[config.mk]
export PLATFORM = asap7
export DESIGN_NAME = ram_write_driver
export DESIGN_NICKNAME = d
export VERILOG_FILES = /design/src/rtl/ram_write_driver_pkg.sv /design/src/rtl/ram_write_driver.sv
export SDC_FILE = /design/constraint.sdc
export NUM_CORES = 1
export LEC_CHECK = 0
export BUFFER_PORTS_ARGS = -buffer_cell BUFx2_ASAP7_75t_R
export CORE_MARGIN = 1
export CORE_UTILIZATION = 56
export CORNER = WC
export CTS_CLUSTER_SIZE = 40
export DETAILED_ROUTE_END_ITERATION = 6
export PLACE_DENSITY_LB_ADDON = 0.2
export SETUP_SLACK_MARGIN = 2.0
export SYNTH_ARGS = -nofsm -noshare
export SYNTH_HDL_FRONTEND = slang
export SYNTH_SLANG_ARGS = --single-unit
export TNS_END_PERCENT = 10
[constraint.sdc]
# times in ps, capacitances in fF
create_clock -name clk -period 580 [get_ports clk]
set_input_delay 116 -clock clk [delete_from_list [all_inputs] [get_ports clk]]
set_output_delay 116 -clock clk [all_outputs]
set_load 0.5 [all_outputs]
[src/rtl/ram_write_driver_pkg.sv]
// Shared constants, state encoding and address helpers for the weight RAM
// read/write drivers.
package ram_write_driver_pkg;

  localparam int ADDR_W     = 10;
  localparam int DATA_W     = 8;
  localparam int LAYER_SIZE = 256;
  localparam int LAYER_W    = 2;
  localparam int LEN_W      = 9;
  localparam int OFS_W      = 8;

  typedef enum logic [1:0] {
    ST_IDLE  = 2'd0,
    ST_LOAD  = 2'd1,
    ST_CHECK = 2'd2,
    ST_DONE  = 2'd3
  } state_t;

  // First RAM address of a layer region.
  function automatic logic [ADDR_W-1:0] layer_base(input logic [LAYER_W-1:0] layer);
    return ADDR_W'(layer) * ADDR_W'(LAYER_SIZE);
  endfunction

  // A request is legal when it fits in one layer region and is not empty.
  function automatic logic length_ok(input logic [LEN_W-1:0] len);
    return (len != 9'd0) && (len <= 9'd256);
  endfunction

endpackage

[src/rtl/ram_write_driver.sv]
// Streams weight bytes into one 256-byte layer region of the weight RAM.
// Optional WRITE_DRIVER_CHECKSUM_EN adds a trailing mod-256 checksum byte.
module ram_write_driver
  import ram_write_driver_pkg::*;
(
  input  logic              clk,
  input  logic              reset,
  input  logic              start,
  input  logic [LAYER_W-1:0] layer,
  input  logic [LEN_W-1:0]  length,
  input  logic [DATA_W-1:0] in_data,
  input  logic              in_valid,
  output logic              in_ready,
  output logic [ADDR_W-1:0] RAM_address,
  output logic [DATA_W-1:0] RAM_din,
  output logic              RAM_we,
  output logic              busy,
  output logic              load_done,
  output logic              error
);

  state_t               state_r;
  state_t               state_s;
  logic [LAYER_W-1:0]   layer_r;
  logic [LEN_W-1:0]     len_r;
  logic [LEN_W-1:0]     count_r;
  logic                 handshake_s;
  logic                 last_s;
`ifdef WRITE_DRIVER_CHECKSUM_EN
  logic [DATA_W-1:0]    sum_r;
`endif

  assign handshake_s = in_valid & in_ready;
  assign last_s      = (state_r == ST_LOAD) && handshake_s && (count_r == len_r - 9'd1);

  // State register.
  always_ff @(posedge clk or negedge reset) begin
    if (!reset) begin
      state_r <= ST_IDLE;
    end else begin
      state_r <= state_s;
    end
  end

  // Next-state logic.
  always_comb begin
    state_s = state_r;
    case (state_r)
      ST_IDLE: begin
        if (start && length_ok(length)) begin
          state_s = ST_LOAD;
        end else begin
          state_s = ST_IDLE;
        end
      end
      ST_LOAD: begin
        if (last_s) begin
`ifdef WRITE_DRIVER_CHECKSUM_EN
          state_s = ST_CHECK;
`else
          state_s = ST_DONE;
`endif
        end else begin
          state_s = ST_LOAD;
        end
      end
      ST_CHECK: begin
`ifdef WRITE_DRIVER_CHECKSUM_EN
        if (handshake_s) begin
          state_s = (in_data == sum_r) ? ST_DONE : ST_IDLE;
        end else begin
          state_s = ST_CHECK;
        end
`else
        state_s = ST_IDLE;
`endif
      end
      ST_DONE: state_s = ST_IDLE;
      default: state_s = ST_IDLE;
    endcase
  end

  // Handshake and status outputs decoded from state only.
  always_comb begin
    in_ready = 1'b0;
    busy     = 1'b0;
    case (state_r)
      ST_IDLE:  begin in_ready = 1'b0; busy = 1'b0; end
      ST_LOAD:  begin in_ready = 1'b1; busy = 1'b1; end
      ST_CHECK: begin in_ready = 1'b1; busy = 1'b1; end
      ST_DONE:  begin in_ready = 1'b0; busy = 1'b1; end
      default:  begin in_ready = 1'b0; busy = 1'b0; end
    endcase
  end

  // Request latch, offset counter, registered RAM write and status pulses.
  always_ff @(posedge clk or negedge reset) begin
    if (!reset) begin
      layer_r     <= '0;
      len_r       <= '0;
      count_r     <= '0;
      RAM_address <= '0;
      RAM_din     <= '0;
      RAM_we      <= 1'b0;
      load_done   <= 1'b0;
      error       <= 1'b0;
`ifdef WRITE_DRIVER_CHECKSUM_EN
      sum_r       <= '0;
`endif
    end else begin
      RAM_we    <= 1'b0;
      error     <= 1'b0;
      load_done <= (state_s == ST_DONE);
      if ((state_r == ST_IDLE) && start) begin
        if (length_ok(length)) begin
          layer_r <= layer;
          len_r   <= length;
          count_r <= '0;
`ifdef WRITE_DRIVER_CHECKSUM_EN
          sum_r   <= '0;
`endif
        end else begin
          error <= 1'b1;
        end
      end
      if ((state_r == ST_LOAD) && handshake_s) begin
        RAM_we      <= 1'b1;
        RAM_address <= layer_base(layer_r) + ADDR_W'(count_r[OFS_W-1:0]);
        RAM_din     <= in_data;
        count_r     <= count_r + 9'd1;
`ifdef WRITE_DRIVER_CHECKSUM_EN
        sum_r       <= sum_r + in_data;
`endif
      end
`ifdef WRITE_DRIVER_CHECKSUM_EN
      if ((state_r == ST_CHECK) && handshake_s && (in_data != sum_r)) begin
        error <= 1'b1;
      end
`endif
    end
  end

endmodule
==> reports/qor.yml, run 1 <==
timing:
  whs_ps: 56.5
  final.setup.tns_ps: 0
  rsz0062_at_grt: "no"
  skew_ps: 8.41
  setup_ws_ps: 115
  finalHoldViolCount: 0
  slew_violations: 0
  fmax_ghz: 2.15
  finalCritPeriodShare_pct: 80.2
  period_minus_slack_ps: 465
  tightest_slew_ps: 215
  slew-limit-headroom_pct: 32.9
  setup_viol: 0
global_route:
  grt_overflow: 0
  grt_pass1_wl_um: 835
  grt_use_total_pct: 7.37
  grt_pass1_vias: 1917
  grt.m2_usage_pct: 16.0
  m3_usage_pct: 14.3
  grt_max_degree: 34
  busiest_layer: "M2"
  grt_util_m4_pct: 2.78
pwr:
  powerDensity_nw_per_um2: 8200
  vdd_drop_max_v: 0.00225
  finalPower_uw: 312
  total_leakage_power_nw: 353
clocking:
  cts-resized-gates: 0
  cts_setup_buffers: 0
  cts_hold_buf: 0
  cts_sinks: 42
  clockBufferDepth: 2
  cts-root-buf: "BUFx2"
  path_clk_slew_ps: 61
  htreeDepth: 2
  cts_made_buffers: 5
  clk_latency_ps: 81
  cts_tree: "done"
synth:
  synth_comb_area_leader: "simple AND/OR/NAND/NOR gates"
  async_flop_share_pct: 100
  yosys.area_share.simple_pct: 20.0
  yosys_warnings: 1
  synth-xor-area-share_pct: 6.70
  synthDistinctLibCells: 29
  synthTopCellsByCount: "42 x DFFASRHQNx1, 29 x INVx1, 25 x NAND2x1, 23 x OA21x2"
  synth_compound_area_share_pct: 14.9
  syn_area_um2: 31.1
  syn_avg_cell_area_um2: 0.150
  yosysTopAreaCell: "DFFASRHQNx1"
  synth_top_area_share_pct: 51.2
  yosys.area_share.adder_pct: 0
  yosysMostFrequentCell: "DFFASRHQNx1"
  synthFlopType: "DFFASRHQNx1"
  synth_area_leaders: "DFFASRHQNx1 51%, OA21x2 7.5%, NAND2x1 7.0%"
  netlist_instances: 207
  synth_seq_cells: 42
  seq_area_frac_synth_pct: 51.2
critical_path:
  cp.required_ps: 634
  worstSetupEndpoint: "count_r[7]$_DFFE_PN0P_"
  reg2reg_from: "count_r[2]$_DFFE_PN0P_"
  r2r_end: "count_r[7]$_DFFE_PN0P_"
  cp_max_fo: 6
  reg2regPathDepth: 5
  end_kind: "flop"
  crit_type: "flop to flop"
  cp.arrival_ps: 519
  crit_start: "count_r[2]$_DFFE_PN0P_"
  cp-start-kind: "flop"
  rrSetupSlack_ps: 115
die:
  io-pin-count: 46
  coreArea_um2: 53.9
  fp.dieW_um: 9.45
  die_y_um: 9.45
  start_util_pct: 57.7
  dieArea_um2: 89.3
  num_rows: 27
run:
  drv_cap: 0
routing:
  routedWlPerCell_um: 1.38
  initialDrtViolationCount: 42
  route.detailed.drc: 0
  routed_wl_um: 481
  vias_per_cell: 5.62
  drt-pass1-iter-count: 3
  route.vias.total: 1962
  ant_nets: 0
hold_path:
  whs_path_depth: 2
  min_path_type: "input port to flop"
cells_and_area:
  final_nets: 317
  final_layout_size_suffix_gt1_share_pct: 39.0
  area_growth_pct: 22.3
  antenna_cells: 0
placement:
  pre_cts_slack_ps: 103
  numPortBuffers: 45
  gp_congestion: 0.509
  post-dp-hpwl_um: 372
run_status:
  outcome: "finished, final reports clean"
-- power by group --
group,internal [mW],switching (mW)
Sequential,0.108,0.0301
Combinational,0.0842,0.0485
Clock,0.0189,0.0216
Total,0.211,0.100
-- placed cells by master, fill, tap and decap left out, drive strengths merged --
cell       instances
INV               31
OA21              23
AO21              11
DFFASRHQN         42
NAND2             25
XOR2               5
OR4                3
OR5                1
OA211              3
NOR3               2
TIEHI             42
BUF               56
AOI21              4
OR2                4
OR3                5
OAI21              3
NOR2               2
XNOR2              8
AND3               9
OAI22              1
NAND3              1
AND4               2
AND5               2
AND2              10
-- layer usage --
layer | routed length [um] | vias up
M1 | - | 796
M2 | 187 | 1042
M3 | 227 | 91
M4 | 38 | 33
M5 | 28 | 0
M6 | 0 | 0
M7 | 0 | -
-- critical path: stages, from the launching register on --
cell and delay, ps:
DFFASRHQNx1 140, OR3x1 62, OR5x1 92, OR4x1 88
INVx1 22, AO21x2 34
-- flip-flops by register name, summed over array words and instances (netlist names) --
name / cells
error: 1
load_done: 1
len_r: 9
count_r: 9
layer_r: 2
RAM_din: 8
RAM_we: 1
RAM_address: 10
state_r: 1
-- logic make-up (layout without fill, tap and decap cells) --
logic type      Yosys count  count (layout)
buf+inv                  40              87
flops                    42              42
other cells               1              42
compound gates           45              45
simple gates             66              66
xor+xnor                 13              13
-- area by class of cell --
cell class	instances	area (um2)
flip-flops and latches	42	15.9
fillers	308	15.9
multi-input cells	124	12.9
repair buffers	49	3.59
tie cells	42	1.84
well taps	54	1.57
inverters	30	1.34
clock buffers	7	0.773
clock inverters	1	0.0729
-- how the worst min path moves through the flow --
stage	end	slack, ps	startpoint
3_3_place_gp	RAM_address[7]$_DFFE_PN0P_	83	RAM_address[7]$_DFFE_PN0P_
2_1_floorplan	RAM_address[7]$_DFFE_PN0P_	81	RAM_address[7]$_DFFE_PN0P_
6_report	layer_r[1]$_DFFE_PN0P_	57	layer[1]
4_1_cts	layer_r[1]$_DFFE_PN0P_	56	layer[1]
3_5_place_dp	RAM_address[7]$_DFFE_PN0P_	86	RAM_address[7]$_DFFE_PN0P_
5_1_grt	layer_r[1]$_DFFE_PN0P_	50	layer[1]
-- metrics by stage --
step | utilization (%) | std cells | cell area, um2
finish | 70.5 | 349 | 38.0
global route | 70.5 | 349 | 38.0
CTS | 70.5 | 349 | 38.0
detailed placement | 69.0 | 341 | 37.2
global placement | 69.0 | 341 | 37.2
floorplan | - | 248 | 32.9
(Power assumes the default switching activity.)
==> inputs of run 2 (changes only) <==
--- a/config.mk
+++ b/config.mk
@@ -7,7 +7,7 @@
 export LEC_CHECK = 0
 export BUFFER_PORTS_ARGS = -buffer_cell BUFx2_ASAP7_75t_R
 export CORE_MARGIN = 1
-export CORE_UTILIZATION = 56
+export CORE_UTILIZATION = 50
 export CORNER = WC
 export CTS_CLUSTER_SIZE = 40
 export DETAILED_ROUTE_END_ITERATION = 6
==> constraint.sdc (replaced) <==
# times in ps, capacitances in fF
create_clock -name clk -period 410 [get_ports clk]
set_input_delay 82 -clock clk [delete_from_list [all_inputs] [get_ports clk]]
set_output_delay 82 -clock clk [all_outputs]
set_load 0.5 [all_outputs]
==> run 2 against run 1 <==
Effect of this change:
- combinational power increased by 62%
- core utilization decreased by 3.7 points
- clock power rose by 42%
- global-route usage down 0.34 points
- largest cell class unchanged
==> reports/qor.yml, run 2 (synthesized netlist as in run 1, its figures left out) <==
clocking:
  cts-root-buf: "BUFx2"
  clk_latency_ps: 81
  cts_hold_buf: 0
  path_clk_slew_ps: 62
  htreeDepth: 2
  clockBufferDepth: 2
  cts_tree: "done"
  cts_made_buffers: 5
  cts_sinks: 42
routing:
  ant_nets: 0
  routed_wl_um: 531
  routedWlPerCell_um: 1.45
  vias_per_cell: 5.80
  drt-pass1-iter-count: 3
  route.vias.total: 2128
  initialDrtViolationCount: 50
  route.detailed.drc: 0
timing:
  tightest_slew_ps: 146
  whs_ps: 7.00
  fmax_ghz: 2.45
  setup_ws_ps: 2.24
  final.setup.tns_ps: 0
  slew-limit-headroom_pct: 54.3
  skew_ps: 9.67
  setup_viol: 0
  finalHoldViolCount: 0
  finalCritPeriodShare_pct: 99.5
  rsz0062_at_grt: "yes"
  slew_violations: 0
  period_minus_slack_ps: 408
critical_path:
  crit_type: "flop to flop"
  crit_start: "count_r[2]$_DFFE_PN0P_"
  cp_max_fo: 5
  cp.required_ps: 463
  cp.arrival_ps: 460
  end_kind: "flop"
  reg2reg_from: "count_r[2]$_DFFE_PN0P_"
  cp-start-kind: "flop"
cells_and_area:
  final_layout_size_suffix_gt1_share_pct: 42.1
  reg_top3: "RAM_address x10, count_r x9, len_r x9"
  final_core_util_pct: 66.8
  final_nets: 333
  layout_commonest_cell: "BUFx2"
  layout_common_cells: "62 x BUFx2, 42 x DFFASRHQNx1, 42 x TIEHIx1, 28 x INVx1, 25 x NAND2x1"
  area_growth_pct: 27.2
  regMostFlops: "RAM_address"
  antenna_cells: 0
  largest_reg_flops: 10
  fin_area_um2: 39.6
pwr:
  switching_share_pct: 32.0
  power_switching_uw: 146
  internal_power_uw: 310
  powerDensity_nw_per_um2: 11500
  total_leakage_power_nw: 389
  vdd_drop_max_v: 0.00291
  pwr-share-comb_pct: 47.2
  p_seq_share_pct: 40.3
  p_clk_share_pct: 12.6
global_route:
  grt_overflow: 0
  m3_usage_pct: 14.2
  grt.m2_usage_pct: 14.8
  grt_pass1_vias: 2016
  grt_pass1_wl_um: 885
  grt_util_m4_pct: 2.77
  busiest_layer: "M2"
  grt_use_total_pct: 7.03
  grt_max_degree: 23
die:
  coreArea_um2: 59.2
  dieArea_um2: 97.7
  num_rows: 28
  start_util_pct: 52.5
  die_y_um: 9.89
  fp.dieW_um: 9.89
  io-pin-count: 46
placement:
  numPortBuffers: 45
  pre_cts_slack_ps: 1.50
  post-dp-hpwl_um: 418
  place_area_um2: 38.6
  gp_congestion: 0.511
run_status:
  outcome: "finished, final reports clean"
run:
  drv_cap: 0
hold_path:
  min_path_type: "input port to async pin"
-- run 2: final timing paths --
check                      slack (ps)  cells after the start                         end
max                                 2                      5      count_r[7]$_DFFE_PN0P_
min                                 7                      1        len_r[5]$_DFFE_PN0P_
max reg2reg                         2                      5      count_r[7]$_DFFE_PN0P_
min reg2reg                        83                      1  RAM_address[7]$_DFFE_PN0P_
max in group asynchronous         269                      2      count_r[1]$_DFFE_PN0P_
min in group clk                   22                      2      layer_r[1]$_DFFE_PN0P_
-- run 2: stage by stage --
stage | power, mW | instances
4_1_cts | 0.458 | 367
3_5_place_dp | 0.403 | 358
6_report | 0.456 | 367
2_1_floorplan | 0.357 | 248
3_3_place_gp | 0.399 | 358
5_1_grt | 0.474 | 367
-- run 2: critical path, cell delays in order, from the launching register on --
cell and delay (ps):
DFFASRHQNx1 106, OR3x1 53, OR5x1 73, OR4x1 87, INVx1 24, AO21x2 35
-- run 2: power groups by stage --
stage	logic [mW]	registers [mW]	clock network [mW]
final	0.215	0.184	0.0572
after CTS	0.217	0.184	0.0573
after detailed placement	0.216	0.187	0
after global routing	0.227	0.187	0.0603
after floorplan	0.169	0.188	0
after global placement	0.212	0.186	0
-- run 2: repair_timing --
action | in CTS | in global routing
setup buffers | 1 | 0
resized for setup | 2 | 0
pin swaps | 3 | 1
setup endpoints to repair | 2 | 3
cloned | 0 | 0
-- run 2: routing by layer --
layer	wire, um	vias to the layer above
M7	0	-
M6	0	0
M5	24	0
M4	49	28
M3	258	117
M2	198	1155
M1	-	828
-- run 2: layout make-up --
class | instances | area, um2
Multi-Input combinational cell | 124 | 12.9
Timing Repair Buffer | 65 | 5.06
Inverter | 30 | 1.34
Sequential cell | 42 | 15.9
Clock inverter | 1 | 0.0729
Clock buffer | 7 | 0.773
Tap cell | 56 | 1.63
Tie cell | 42 | 1.84
Fill cell | 321 | 19.6
==> inputs of run 3 (changes only) <==
--- a/config.mk
+++ b/config.mk
@@ -5,12 +5,12 @@
 export SDC_FILE = /design/constraint.sdc
 export NUM_CORES = 1
 export LEC_CHECK = 0
-export BUFFER_PORTS_ARGS = -buffer_cell BUFx2_ASAP7_75t_R
 export CORE_MARGIN = 1
-export CORE_UTILIZATION = 50
+export CORE_UTILIZATION = 56
 export CORNER = WC
 export CTS_CLUSTER_SIZE = 40
 export DETAILED_ROUTE_END_ITERATION = 6
+export DONT_BUFFER_PORTS = 1
 export PLACE_DENSITY_LB_ADDON = 0.2
 export SETUP_SLACK_MARGIN = 2.0
 export SYNTH_ARGS = -nofsm -noshare
==> run 3 against run 2 <==
Effect of this change:
- the flow now finishes with violations (negative setup slack)
- register-to-register slack worse by 5 ps
- sequential cell count unchanged
- global-route usage rose by 0.51 points
- combinational power down 8%
- count of clock-buffer cells in the layout shrank 1
- sequential share of layout area up 3.0 points
- worst setup slack worse by 4.6 ps
==> reports/qor.yml, run 3 (synthesized netlist as in run 1, its figures left out) <==
run_status:
  outcome: "finished, violations left"
  violations: "negative setup slack"
pwr:
  internal_power_uw: 287
  p_clk_share_pct: 11.2
  finalPower_uw: 429
  total_leakage_power_nw: 344
  powerDensity_nw_per_um2: 11700
  switching_share_pct: 33.1
  power_switching_uw: 142
  vdd_drop_max_v: 0.00282
  p_seq_share_pct: 42.7
  pwr-share-comb_pct: 46.1
die:
  die_y_um: 9.45
  num_rows: 27
  fp.dieW_um: 9.45
  start_util_pct: 57.7
  dieArea_um2: 89.3
  coreArea_um2: 53.9
  io-pin-count: 46
timing:
  fmax_ghz: 2.43
  slew_violations: 0
  finalCritPeriodShare_pct: 101
  rsz0062_at_grt: "yes"
  slew-limit-headroom_pct: 68.2
  setup_ws_ps: -2.34
  period_minus_slack_ps: 412
  tightest_slew_ps: 102
  finalHoldViolCount: 0
  skew_ps: 8.27
  setup_viol: 1
cells_and_area:
  multi_input_area_um2: 12.9
  largest_reg_flops: 10
  layout_common_cells: "42 x DFFASRHQNx1, 42 x TIEHIx1, 31 x BUFx2, 28 x INVx1, 25 x NAND2x1"
  final_cells: 330
  final_nets: 298
  area_growth_pct: 18.3
  reg_top3: "RAM_address x10, count_r x9, len_r x9"
  antenna_cells: 0
  nFillCells: 281
  seq_area_um2: 15.9
  regMostFlops: "RAM_address"
  final_layout_size_suffix_gt1_share_pct: 35.1
clocking:
  clockBufferDepth: 2
  cts_tree: "done"
  cts_made_buffers: 5
  path_clk_slew_ps: 60
  cts_sinks: 42
  cts-root-buf: "BUFx2"
  htreeDepth: 2
  clk_latency_ps: 80
global_route:
  grt_overflow: 0
  grt_max_degree: 43
  grt_pass1_vias: 1894
  grt_pass1_wl_um: 849
  grt_use_total_pct: 7.54
run:
  drv_cap: 0
placement:
  numPortBuffers: 0
  dp_cells: 309
  post-dp-hpwl_um: 400
  gp_congestion: 0.512
critical_path:
  cp-start-kind: "flop"
  cp.required_ps: 463
  end_kind: "flop"
  cp.arrival_ps: 466
  crit_type: "flop to flop"
  rrSetupSlack_ps: -2
  cp_max_fo: 5
hold_path:
  min_path_type: "input port to flop"
routing:
  vias_per_cell: 5.97
  route.detailed.drc: 0
  drt-pass1-iter-count: 3
  routedWlPerCell_um: 1.58
  initialDrtViolationCount: 45
  routed_wl_um: 523
  route.vias.total: 1971
  ant_nets: 0
-- run 3: path summary, 6_finish.rpt --
path | to | startpoint | depth (start not counted)
max | count_r[7]$_DFFE_PN0P_ | count_r[2]$_DFFE_PN0P_ | 5
min | error$_DFF_PN0_ | length[8] | 2
max reg2reg | count_r[7]$_DFFE_PN0P_ | count_r[2]$_DFFE_PN0P_ | 5
min reg2reg | RAM_address[7]$_DFFE_PN0P_ | RAM_address[7]$_DFFE_PN0P_ | 1
max in group asynchronous | len_r[0]$_DFFE_PN0P_ | reset | 2
min in group asynchronous | RAM_din[3]$_DFFE_PN0P_ | reset | 2
-- run 3: what timing repair did --
item,in CTS,in global routing
setup buffers,0,0
hold buffers,13,0
cloned,0,0
endpoints found under the hold margin,53,0
endpoints found under the setup margin,1,6
pin swaps,1,1
-- run 3: final cells by class --
type	count	area share, %
Sequential cell	42	43.3
Multi-Input combinational cell	124	35.2
Timing Repair Buffer	30	6.74
Tie cell	42	4.99
Tap cell	54	4.28
Inverter	30	3.65
Clock buffer	6	1.47
Clock inverter	2	0.396
-- run 3: metal layers --
layer	track usage [%]	up-vias	routed length, um	part of all wire, %
M1	-	758	-	-
M2	16.0	1070	182	35
M3	15.4	115	258	49
M4	2.91	28	53	10
M5	2.51	0	28	5.4
M6	0	0	0	0
M7	0	-	0	0
-- run 3: critical path, cell delays in order, from the launching register on --
cell	delay, ps
DFFASRHQNx1	109
OR3x1	53
OR5x1	85
OR4x1	83
INVx1	22
AO21x2	34
-- run 3: power groups by stage --
stage / clock network (mW) / logic, mW / registers, mW
6_report: 0.0481 / 0.198 / 0.183
5_1_grt: 0.0514 / 0.207 / 0.186
4_1_cts: 0.0489 / 0.199 / 0.184
3_5_place_dp: 0 / 0.195 / 0.187
3_3_place_gp: 0 / 0.192 / 0.186
2_1_floorplan: 0 / 0.169 / 0.188
-- run 3: metrics by stage --
step | worst slack, ps | area, um2 | TNS [ps] | hold WS (ps) | util [%]
detailed placement | 8.24 | 35.1 | 0 | 54.6 | 65.0
finish | -2.34 | 36.8 | -2.34 | 14.7 | 68.2
global placement | 9.91 | 35.1 | 0 | 54.7 | 65.0
CTS | -4.30 | 36.8 | -4.30 | 13.2 | 68.2
floorplan | -16.8 | 32.9 | -35.9 | 53.8 | -
global route | -11.4 | 36.8 | -11.4 | 7.45 | 68.2
